$ cat config.mk
export PLATFORM = asap7
export DESIGN_NAME = pc_counter
export DESIGN_NICKNAME = d
export VERILOG_FILES = /design/src/rtl/pc_counter.sv
export SDC_FILE = /design/constraint.sdc
export NUM_CORES = 1
export LEC_CHECK = 0
export ABC_AREA = 1
export BUFFER_PORTS_ARGS = -buffer_cell BUFx2_ASAP7_75t_R
export CORE_MARGIN = 3
export CORE_UTILIZATION = 55
export CORNER = TC
export DETAILED_ROUTE_END_ITERATION = 8
export PLACE_DENSITY = 0.81
export SLEW_MARGIN = 20
export SYNTH_ARGS = -nofsm -noshare
export SYNTH_HDL_FRONTEND = slang
export SYNTH_HIERARCHICAL = 1
export SYNTH_MINIMUM_KEEP_SIZE = 0
export SYNTH_SLANG_ARGS = --single-unit
$ cat constraint.sdc
# times in ps, capacitances in fF
create_clock -name clk_i -period 580 [get_ports clk_i]
set_input_delay 116 -clock clk_i [delete_from_list [all_inputs] [get_ports clk_i]]
set_output_delay 116 -clock clk_i [all_outputs]
set_load 2 [all_outputs]
$ cat src/rtl/pc_counter.sv
// pc_counter -- program counter register for the CPU datapath.
//
// Holds the address of the next instruction. On each rising clock edge it
// clears, loads a jump target, increments by one, or holds. Clear has the
// highest priority, then load, then increment. The +1 path is a ripple chain
// of half adders built from elementary gate cells. wrap_o pulses for one
// cycle alongside the zero that follows an increment from all-ones.
//
// Ports:
//   clk_i    in   1      system clock, rising edge active
//   rst_n_i  in   1      asynchronous active-low reset
//   clr_i    in   1      synchronous clear (highest priority)
//   load_i   in   1      synchronous load of in_i
//   inc_i    in   1      synchronous increment by one
//   in_i     in   WIDTH  jump target, used only when load is selected
//   out_o    out  WIDTH  current program counter, straight from the flops
//   wrap_o   out  1      registered wrap flag

module pc_and2 (
  input  logic a_i,
  input  logic b_i,
  output logic y_o
);
  assign y_o = a_i & b_i;
endmodule

module pc_xor2 (
  input  logic a_i,
  input  logic b_i,
  output logic y_o
);
  assign y_o = a_i ^ b_i;
endmodule

module pc_half_adder (
  input  logic a_i,
  input  logic b_i,
  output logic sum_o,
  output logic carry_o
);
  pc_xor2 u_xor (.a_i(a_i), .b_i(b_i), .y_o(sum_o));
  pc_and2 u_and (.a_i(a_i), .b_i(b_i), .y_o(carry_o));
endmodule

module pc_counter #(
  parameter int unsigned WIDTH = 16
) (
  input  logic             clk_i,
  input  logic             rst_n_i,
  input  logic             clr_i,
  input  logic             load_i,
  input  logic             inc_i,
  input  logic [WIDTH-1:0] in_i,
  output logic [WIDTH-1:0] out_o,
  output logic             wrap_o
);

  logic [WIDTH-1:0] cnt_q, cnt_d;
  logic             wrap_q, wrap_d;
  logic [WIDTH-1:0] inc_sum;
  logic [WIDTH:0]   carry;

  // Carry-in of 1 turns the half-adder chain into a +1 incrementer;
  // carry[WIDTH] is the overflow and only feeds the wrap flag.
  assign carry[0] = 1'b1;

  for (genvar i = 0; i < WIDTH; i++) begin : g_inc
    pc_half_adder u_ha (
      .a_i     (cnt_q[i]),
      .b_i     (carry[i]),
      .sum_o   (inc_sum[i]),
      .carry_o (carry[i+1])
    );
  end

  always_comb begin
    cnt_d  = cnt_q;
    wrap_d = 1'b0;
    if (clr_i) begin
      cnt_d = '0;
    end else if (load_i) begin
      cnt_d = in_i;
    end else if (inc_i) begin
      cnt_d  = inc_sum;
      wrap_d = carry[WIDTH];
    end
  end

  always_ff @(posedge clk_i or negedge rst_n_i) begin
    if (!rst_n_i) begin
      cnt_q  <= '0;
      wrap_q <= 1'b0;
    end else begin
      cnt_q  <= cnt_d;
      wrap_q <= wrap_d;
    end
  end

  assign out_o  = cnt_q;
  assign wrap_o = wrap_q;

endmodule

==> results of run 1 <==
==> worst register-to-register path, stage delays in order, from the launching register on <==
cell and delay, ps:
DFFASRHQNx1 60, INVx1 28, AND2x4 27, AND2x4 21
AND2x4 21, AND2x4 21, AND2x4 21, AND2x4 21
AND2x4 21, AND2x4 21, AND2x4 20, AND2x4 21
AND2x4 21, AND2x4 21, AND2x4 21, AND2x4 21
AND2x4 21, XOR2x1 20, INVx1 12, NOR2x1 12
NOR2x1 15, OAI21x1 13
==> worst paths after layout <==
kind	startpoint	end	slack [ps]	depth (start not counted)
worst max-delay path	out_o[0]	out_o[15]	87	21
max in group asynchronous	rst_n_i	out_o[7]	484	1
worst max register to register	out_o[0]	out_o[15]	87	21
min in group clk_i	inc_i	wrap_o	85	2
worst min-delay path	rst_n_i	out_o[3]	74	1
worst min register to register	out_o[2]	out_o[2]	88	3
==> where the power goes <==
group	switching [µW]	leakage, µW	internal (µW)
clock	11.2	0.000273	7.05
combinational	17.1	0.0182	10.1
sequential	0.524	0.00256	24.2
==> logic make-up (layout without fill, tap and decap cells) <==
group / after synthesis / in the layout / synth area share
XOR/XNOR: 16 / 16 / 0.120
other: 1 / 19 / 0.00188
flip-flops: 17 / 17 / 0.277
buffers and inverters: 43 / 76 / 0.116
AO/OA/AOI/OAI: 17 / 17 / 0.0840
AND/OR/NAND/NOR: 82 / 82 / 0.401
==> area by class of cell <==
type,instances,area share
Inverter,35,0.0578
Timing Repair Buffer,37,0.0989
Clock buffer,4,0.0107
Sequential cell,17,0.236
Tap cell,46,0.0492
Tie cell,19,0.0305
Multi-Input combinational cell,115,0.517
==> flip-flops by register name, summed over array words and instances, names as in the netlist <==
signal and cells:
out_o 16, wrap_o 1
==> layer usage <==
| metal | GRT usage | share of wire | vias to the layer above |
|---|---|---|---|
| M7 | 0 | 0 | - |
| M6 | 0 | 0 | 0 |
| M5 | 0.0140 | 0.063 | 0 |
| M4 | 0.0251 | 0.15 | 23 |
| M3 | 0.0687 | 0.45 | 73 |
| M2 | 0.0725 | 0.34 | 714 |
| M1 | - | - | 575 |
==> synthesized netlist by cell type <==
| library cell | n | share of area |
|---|---|---|
| NOR2x2 | 1 | 0.0063 |
| BUFx3 | 1 | 0.0038 |
| XOR2x1 | 16 | 0.12 |
| AND2x4 | 16 | 0.10 |
| AND2x2 | 16 | 0.060 |
| TIEHIx1 | 1 | 0.0019 |
| AO21x1 | 1 | 0.0038 |
| BUFx12f | 2 | 0.023 |
| NAND3x1 | 16 | 0.11 |
| AND3x1 | 1 | 0.0038 |
| INVx2 | 1 | 0.0025 |
| INVx1 | 33 | 0.062 |
| NOR2x1 | 32 | 0.12 |
| INVx3 | 1 | 0.0031 |
| DFFASRHQNx1 | 17 | 0.28 |
| BUFx6f | 2 | 0.013 |
| BUFx2 | 3 | 0.0094 |
| OAI21x1 | 16 | 0.080 |
==> through the flow <==
| stage | instance area, µm² | hold WS (ps) | setup WS, ps | utilization |
|---|---|---|---|---|
| after floorplan | 24.1 | 92.8 | 97.2 | - |
| after global placement | 27.0 | 88.9 | 97.9 | 0.670 |
| after detailed placement | 27.0 | 90.0 | 91.5 | 0.670 |
| after CTS | 27.3 | 73.8 | 87.1 | 0.678 |
| after global routing | 27.3 | 72.6 | 76.9 | 0.678 |
| final | 27.3 | 74.1 | 87.5 | 0.678 |
==> impl_metrics.py, run 1 <==
metrics = {
    "timing": {
        "worstMarginPinSlew_ps": 197,
        "hold_violations": 0,
        "finalCritPeriodShare": 0.849,
        "rsz0062_at_grt": "false",
        "finalCriticalPeriod_ps": 493,
        "setup_viol": 0,
        "max_freq_ghz": 2.03,
        "drv_slew": 0,
        "max_slew_margin": 0.383,
        "timing.setup.tns_ps": 0,
        "finClkSkew_ps": 3.88,
    },
    "drt": {
        "m4_length_um": 62,
        "wl_per_cell_um": 1.56,
        "ant_nets": 0,
        "drc": 0,
        "drt_iter0_drc": 39,
        "totalWireLength_um": 427,
        "via_per_inst": 5.07,
        "route.m3.wl_um": 192,
        "m2_length_um": 145,
        "dr.pass1.iters": 3,
        "num_vias": 1385,
    },
    "synth": {
        "synth-warning-count": 80,
        "syn-cell-area_um2": 23.3,
        "avgSynthCellArea_um2": 0.132,
        "ys_seq_area_frac": 0.277,
        "yosys_register_bits": 17,
        "synthCells": 176,
        "yosysUniqueCellTypes": 18,
    },
    "setup_path": {
        "arrival_ps": 521,
        "critPathKind": "reg2reg",
        "start_kind": "flop",
        "critical_path.slowest_cell": "DFFASRHQNx1",
        "critPathTopFamily": "simple AND/OR/NAND/NOR gates",
        "worstPathRequired_ps": 608,
        "crit_path_end_kind": "flop",
        "cpPeakStageDelay_ps": 60,
        "path_max_fanout": 4,
        "crit_buf_inv": 2,
        "cp_cell_sequence": "INVx1 > AND2x4 > AND2x4 > AND2x4 > AND2x4 > AND2x4 > AND2x4 > AND2x4 > AND2x4 > AND2x4 > AND2x4 > AND2x4 > AND2x4 > AND2x4 > AND2x4 > AND2x4 > XOR2x1 > INVx1 > NOR2x1 > NOR2x1 > OAI21x1",
        "crit_top_cell": "AND2x4",
    },
    "layout": {
        "area_growth_pct": 17.2,
        "drive_gt1_frac": 0.335,
        "layout_common_cells": "BUFx2, INVx1, NOR2x1",
        "nets": 249,
        "fillCellCount": 215,
        "seqCellArea_um2": 6.44,
        "instances_no_fill": 273,
        "multi_input_area_um2": 14.1,
        "final_common_cell": "BUFx2",
        "antenna_cells": 0,
    },
    "clock_network": {
        "cts_setup_buffers": 0,
        "cts_resized": 0,
        "cts_inserted_buffers": 3,
        "clk_latency_ps": 45,
        "clk_path_buf_depth": 2,
        "clk_pin_slew_ps": 31,
        "cts_root_buffer": "BUFx2",
        "cts_tree": "done",
        "cts_sinks": 17,
        "htree_levels": 1,
        "cts_hold_buf": 0,
    },
    "global_route": {
        "grt_pass1_vias": 1504,
        "grt_max_degree": 35,
        "grt_first_pass_wirelength_um": 721,
        "grt_usage": 0.0367,
        "grt_overflow": 0,
    },
    "power": {
        "p_total_uw": 70.1,
        "peakVddDrop_mv": 1.18,
        "p_leak_uw": 0.0210,
        "powerDensity_nw_per_um2": 2570,
    },
    "die": {
        "die_w_um": 12.5,
        "io_pins": 38,
        "coreArea_um2": 40.2,
        "die_height_um": 12.5,
        "row_count": 23,
        "start_util": 0.578,
        "die_area_um2": 156,
    },
    "placed_design": {
        "numPortBuffers": 37,
        "dp_cells": 269,
        "hpwl_um": 342,
        "routabilityCongestion": 0.472,
    },
    "run": {
        "max-cap-violations": 0,
    },
    "hold_path": {
        "hold_class": "in2async",
    },
    "run_status": {
        "status": "completed",
    },
}
(Power assumes the default switching activity.)
==> run 2: changes to the inputs <==
Settings changed: CORE_UTILIZATION 55 to 50, PLACE_DENSITY 0.81 to 0.78.
Clock period 580 ps to 430 ps, I/O delays scaled along.
==> run 2 against run 1 <==
The run now ends with setup timing unresolved. Clock skew about the same. Flip-flop and latch count unchanged. Non-clock buffer count increased by 21. Hold slack got worse by 33 ps. Maximum frequency increased by 8.1%. Critical path depth unchanged. Cell count increased by 8.4%. Largest cell class unchanged. Design area increased by 7.2%.
==> impl_metrics.py, run 2 (synthesis gave the netlist of run 1 again) <==
metrics = {
    "setup_path": {
        "path_max_fanout": 2,
        "worstPathRequired_ps": 455,
        "arrival_ps": 480,
        "crit_path_end_kind": "flop",
        "critPathTopFamily": "simple AND/OR/NAND/NOR gates",
        "critPathKind": "reg2reg",
        "start_kind": "flop",
        "crit_buf_inv": 2,
        "crit_top_cell": "AND2x4",
        "cpPeakStageDelay_ps": 66,
        "critical_path.slowest_cell": "DFFASRHQNx1",
        "cp_cell_sequence": "INVx2 > AND2x4 > AND2x4 > AND2x4 > AND2x4 > AND2x4 > AND2x4 > AND2x4 > AND2x4 > AND2x4 > AND2x4 > AND2x4 > AND2x4 > AND2x4 > AND2x4 > AND2x4 > XOR2x1 > INVx1 > NOR2x1 > NOR2x1 > OAI21x1",
    },
    "placed_design": {
        "routabilityCongestion": 0.481,
        "hpwl_um": 356,
        "numPortBuffers": 37,
        "place_ws_ps": -23.7,
        "dp_cells": 285,
    },
    "die": {
        "die_w_um": 12.8,
        "die_area_um2": 164,
        "start_util": 0.532,
        "row_count": 24,
        "io_pins": 38,
        "coreArea_um2": 43.7,
        "die_height_um": 12.8,
    },
    "global_route": {
        "grt_first_pass_wirelength_um": 703,
        "grt_overflow": 0,
        "grt_pass1_vias": 1406,
        "grt_usage": 0.0335,
        "grt_max_degree": 21,
    },
    "power": {
        "peakVddDrop_mv": 0.947,
        "powerDensity_nw_per_um2": 3300,
        "p_leak_uw": 0.0252,
        "p_total_uw": 96.5,
    },
    "timing": {
        "finalCritPeriodShare": 1.06,
        "setup_viol": 4,
        "max_freq_ghz": 2.19,
        "worstMarginPinSlew_ps": 195,
        "layout_setup_ws_ps": -25.6,
        "rsz0062_at_grt": "true",
        "hold_violations": 0,
        "max_slew_margin": 0.392,
        "timing.setup.tns_ps": -73.8,
        "drv_slew": 0,
        "finClkSkew_ps": 3.89,
        "finalCriticalPeriod_ps": 456,
    },
    "clock_network": {
        "clk_latency_ps": 45,
        "cts_tree": "done",
        "cts_inserted_buffers": 3,
        "cts_root_buffer": "BUFx2",
        "cts_sinks": 17,
        "htree_levels": 1,
        "clk_pin_slew_ps": 32,
        "clk_path_buf_depth": 2,
    },
    "run": {
        "max-cap-violations": 0,
    },
    "drt": {
        "totalWireLength_um": 442,
        "num_vias": 1479,
        "ant_nets": 0,
        "wl_per_cell_um": 1.49,
        "drt_iter0_drc": 36,
        "drc": 0,
        "dr.pass1.iters": 4,
        "via_per_inst": 5.00,
    },
    "layout": {
        "antenna_cells": 0,
        "drive_gt1_frac": 0.395,
        "largest_register_ff_count": 16,
        "area_growth_pct": 25.6,
        "layout_common_cells": "BUFx2, INVx1, NOR2x1",
        "instances_no_fill": 296,
        "nets": 270,
        "fillCellCount": 236,
        "final_common_cell": "BUFx2",
    },
    "run_status": {
        "violations": "setup timing",
        "status": "finished, violations left",
    },
    "hold_path": {
        "hold_class": "in2async",
    },
}
==> run 2: cell types whose count changed in the layout (fill, tap and decap cells not counted), sizes merged <==
cell and delta:
BUF +21
==> run 2: repair_timing <==
item / 4_1_cts / 5_1_grt
setup buffers: 5 / 3
pin swaps: 2 / 3
gates cloned: 0 / 0
gates resized for setup: 1 / 1
setup endpoints to repair: 4 / 4
hold buffers: 0 / 0
==> run 2: cell type report <==
cell class	count	area (µm²)	area share
clock buffers	4	0.292	0.00998
multi-input cells	115	14.1	0.482
repair buffers	58	4.59	0.157
well taps	48	1.40	0.0479
flip-flops and latches	17	6.44	0.220
inverters	35	1.59	0.0544
tie cells	19	0.831	0.0284
==> run 2: power breakdown <==
| part | total, µW | internal (µW) | switching [µW] | leakage, µW |
|---|---|---|---|---|
| registers | 33.4 | 32.6 | 0.755 | 0.00256 |
| logic | 38.2 | 14.9 | 23.3 | 0.0223 |
| clock network | 24.9 | 9.51 | 15.4 | 0.000273 |
==> run 2: final timing paths <==
| check | slack [ps] | depth (start not counted) | endpoint | from |
|---|---|---|---|---|
| worst max-delay path | -26 | 21 | out_o[15] | out_o[0] |
| worst min-delay path | 42 | 1 | out_o[4] | rst_n_i |
| worst max register to register | -26 | 21 | out_o[15] | out_o[0] |
| worst min register to register | 88 | 3 | out_o[9] | out_o[9] |
| max in group asynchronous | 362 | 1 | wrap_o | rst_n_i |
| min in group clk_i | 57 | 2 | wrap_o | inc_i |
==> run 2: through the flow <==
stage | instance area [µm²] | hold WS, ps | utilization
6_report | 29.2 | 41.5 | 0.668
5_1_grt | 29.2 | 41.8 | 0.668
4_1_cts | 29.1 | 43.5 | 0.664
3_5_place_dp | 28.3 | 89.9 | 0.646
3_3_place_gp | 28.3 | 89.5 | 0.646
2_1_floorplan | 24.1 | 64.8 | -
==> run 2: metal layers <==
metal  track usage  vias to the layer above  wire [µm]
M2          0.0718                      769        163
M4          0.0285                       17         77
M7               0                        -          0
M6               0                        0          0
M1               -                      618          -
M5          0.0125                        0         23
M3          0.0534                       75        178
==> run 3: changes to the inputs <==
Settings changed: CORE_UTILIZATION 50 to 40, PLACE_DENSITY 0.78 to 0.65.
==> run 3 against run 2 <==
The flow still finishes with violations (setup timing). Register-to-register slack lost 4 ps. Routed wire length grew 0.68%. Maximum frequency shrank 0.79%. Global-route usage shrank 0.32 points. Setup slack lost 3.6 ps. Largest cell class unchanged. Largest power group unchanged.
==> impl_metrics.py, run 3 (synthesis gave the netlist of run 1 again) <==
metrics = {
    "run_status": {
        "status": "finished, violations left",
        "violations": "setup timing",
    },
    "timing": {
        "finalCriticalPeriod_ps": 459,
        "worstMarginPinSlew_ps": 198,
        "max_slew_margin": 0.380,
        "timing.setup.tns_ps": -61.4,
        "drv_slew": 0,
        "setup_viol": 3,
        "hold_violations": 0,
        "layout_setup_ws_ps": -29.3,
        "finClkSkew_ps": 3.48,
        "max_freq_ghz": 2.18,
        "rsz0062_at_grt": "true",
        "finalCritPeriodShare": 1.07,
    },
    "clock_network": {
        "cts_root_buffer": "BUFx2",
        "cts_tree": "done",
        "cts_inserted_buffers": 3,
        "clk_latency_ps": 46,
        "cts_sinks": 17,
        "htree_levels": 1,
        "clk_path_buf_depth": 2,
        "clk_pin_slew_ps": 31,
    },
    "power": {
        "powerDensity_nw_per_um2": 3310,
        "peakVddDrop_mv": 0.904,
        "p_leak_uw": 0.0247,
    },
    "layout": {
        "nets": 267,
        "largest_register_ff_count": 16,
        "drive_gt1_frac": 0.388,
        "antenna_cells": 0,
        "layout_common_cells": "BUFx2, INVx1, NOR2x1",
        "final_common_cell": "BUFx2",
        "area_growth_pct": 25.5,
        "fin_util": 0.530,
    },
    "drt": {
        "totalWireLength_um": 445,
        "wl_per_cell_um": 1.49,
        "num_vias": 1442,
        "drc": 0,
        "dr.pass1.iters": 4,
        "drt_iter0_drc": 37,
        "via_per_inst": 4.82,
        "ant_nets": 0,
    },
    "setup_path": {
        "critPathTopFamily": "simple AND/OR/NAND/NOR gates",
        "critPathKind": "reg2reg",
        "cp_cell_sequence": "INVx2 > AND2x4 > AND2x4 > AND2x4 > AND2x4 > AND2x4 > AND2x4 > AND2x4 > AND2x4 > AND2x4 > AND2x4 > AND2x4 > AND2x4 > AND2x4 > AND2x4 > AND2x4 > XOR2x1 > INVx1 > NOR2x1 > NOR2x1 > OAI21x1",
        "arrival_ps": 485,
        "worstPathRequired_ps": 455,
        "start_kind": "flop",
        "crit_path_end_kind": "flop",
        "path_max_fanout": 2,
        "critical_path.slowest_cell": "DFFASRHQNx1",
        "crit_buf_inv": 2,
        "cpPeakStageDelay_ps": 65,
        "crit_top_cell": "AND2x4",
    },
    "global_route": {
        "grt_usage": 0.0303,
        "grt_pass1_vias": 1416,
        "grt_first_pass_wirelength_um": 698,
        "grt_max_degree": 20,
        "grt_overflow": 0,
    },
    "die": {
        "die_w_um": 13.6,
        "io_pins": 38,
        "die_height_um": 13.6,
        "row_count": 27,
        "start_util": 0.422,
        "coreArea_um2": 55.1,
        "die_area_um2": 186,
    },
    "run": {
        "max-cap-violations": 0,
    },
    "placed_design": {
        "routabilityCongestion": 0.502,
        "numPortBuffers": 37,
        "hpwl_um": 355,
    },
    "hold_path": {
        "hold_class": "in2async",
    },
}
[run 3: changes by cell type in the layout (fill, tap and decap cells not counted)]
cell,change
BUFx3,-4
BUFx6f,+1
[run 3: path summary, 6_finish.rpt]
path                       startpoint   endpoint  slack, ps  depth (start not counted)
setup / recovery             out_o[0]  out_o[15]        -29                         21
hold / removal                rst_n_i   out_o[1]         43                          1
setup reg to reg             out_o[0]  out_o[15]        -29                         21
hold reg to reg             out_o[10]  out_o[10]         88                          3
max in group asynchronous     rst_n_i  out_o[10]        363                          1
min in group clk_i              inc_i     wrap_o         57                          2
[run 3: final cells by class]
class / instances / area [µm²]
inverters: 35 / 1.59
clock buffers: 4 / 0.292
well taps: 54 / 1.57
multi-input cells: 115 / 14.1
fillers: 329 / 25.9
repair buffers: 55 / 4.39
tie cells: 19 / 0.831
flip-flops and latches: 17 / 6.44
[run 3: per-stage QoR]
| step | cells | hold WS, ps | total power, µW | setup slack (ps) | cell area (µm²) |
|---|---|---|---|---|---|
| global placement | 292 | 90.2 | 73.2 | -20.6 | 28.6 |
| detailed placement | 292 | 90.3 | 73.3 | -23.4 | 28.6 |
| finish | 299 | 43.0 | 96.6 | -29.3 | 29.2 |
| floorplan | 194 | 64.8 | 65.0 | -43.6 | 24.1 |
| global route | 299 | 43.0 | 101 | -43.0 | 29.2 |
| CTS | 297 | 43.2 | 97.9 | -32.0 | 29.0 |
[run 3: what timing repair did]
action                                 4_1_cts  5_1_grt
endpoints found under the hold margin        0        0
setup endpoints to repair                    3        4
hold buffers                                 0        0
cloned                                       0        0
pin swaps                                    1        2
setup buffers                                1        2
gates resized for setup                      1        0
[run 3: metal layers]
layer  routed length [µm]  vias up  track usage
M3                    179       57       0.0507
M2                    173      755       0.0631
M7                      0        -            0
M5                     30        0       0.0143
M6                      0        0            0
M1                      -      611            -
M4                     62       19       0.0216
[run 3: power breakdown]
group / leakage, µW / total (µW) / internal (µW) / switching (µW)
Combinational: 0.0219 / 38.4 / 15.1 / 23.3
Clock: 0.000273 / 24.9 / 9.51 / 15.4
Sequential: 0.00256 / 33.4 / 32.6 / 0.741
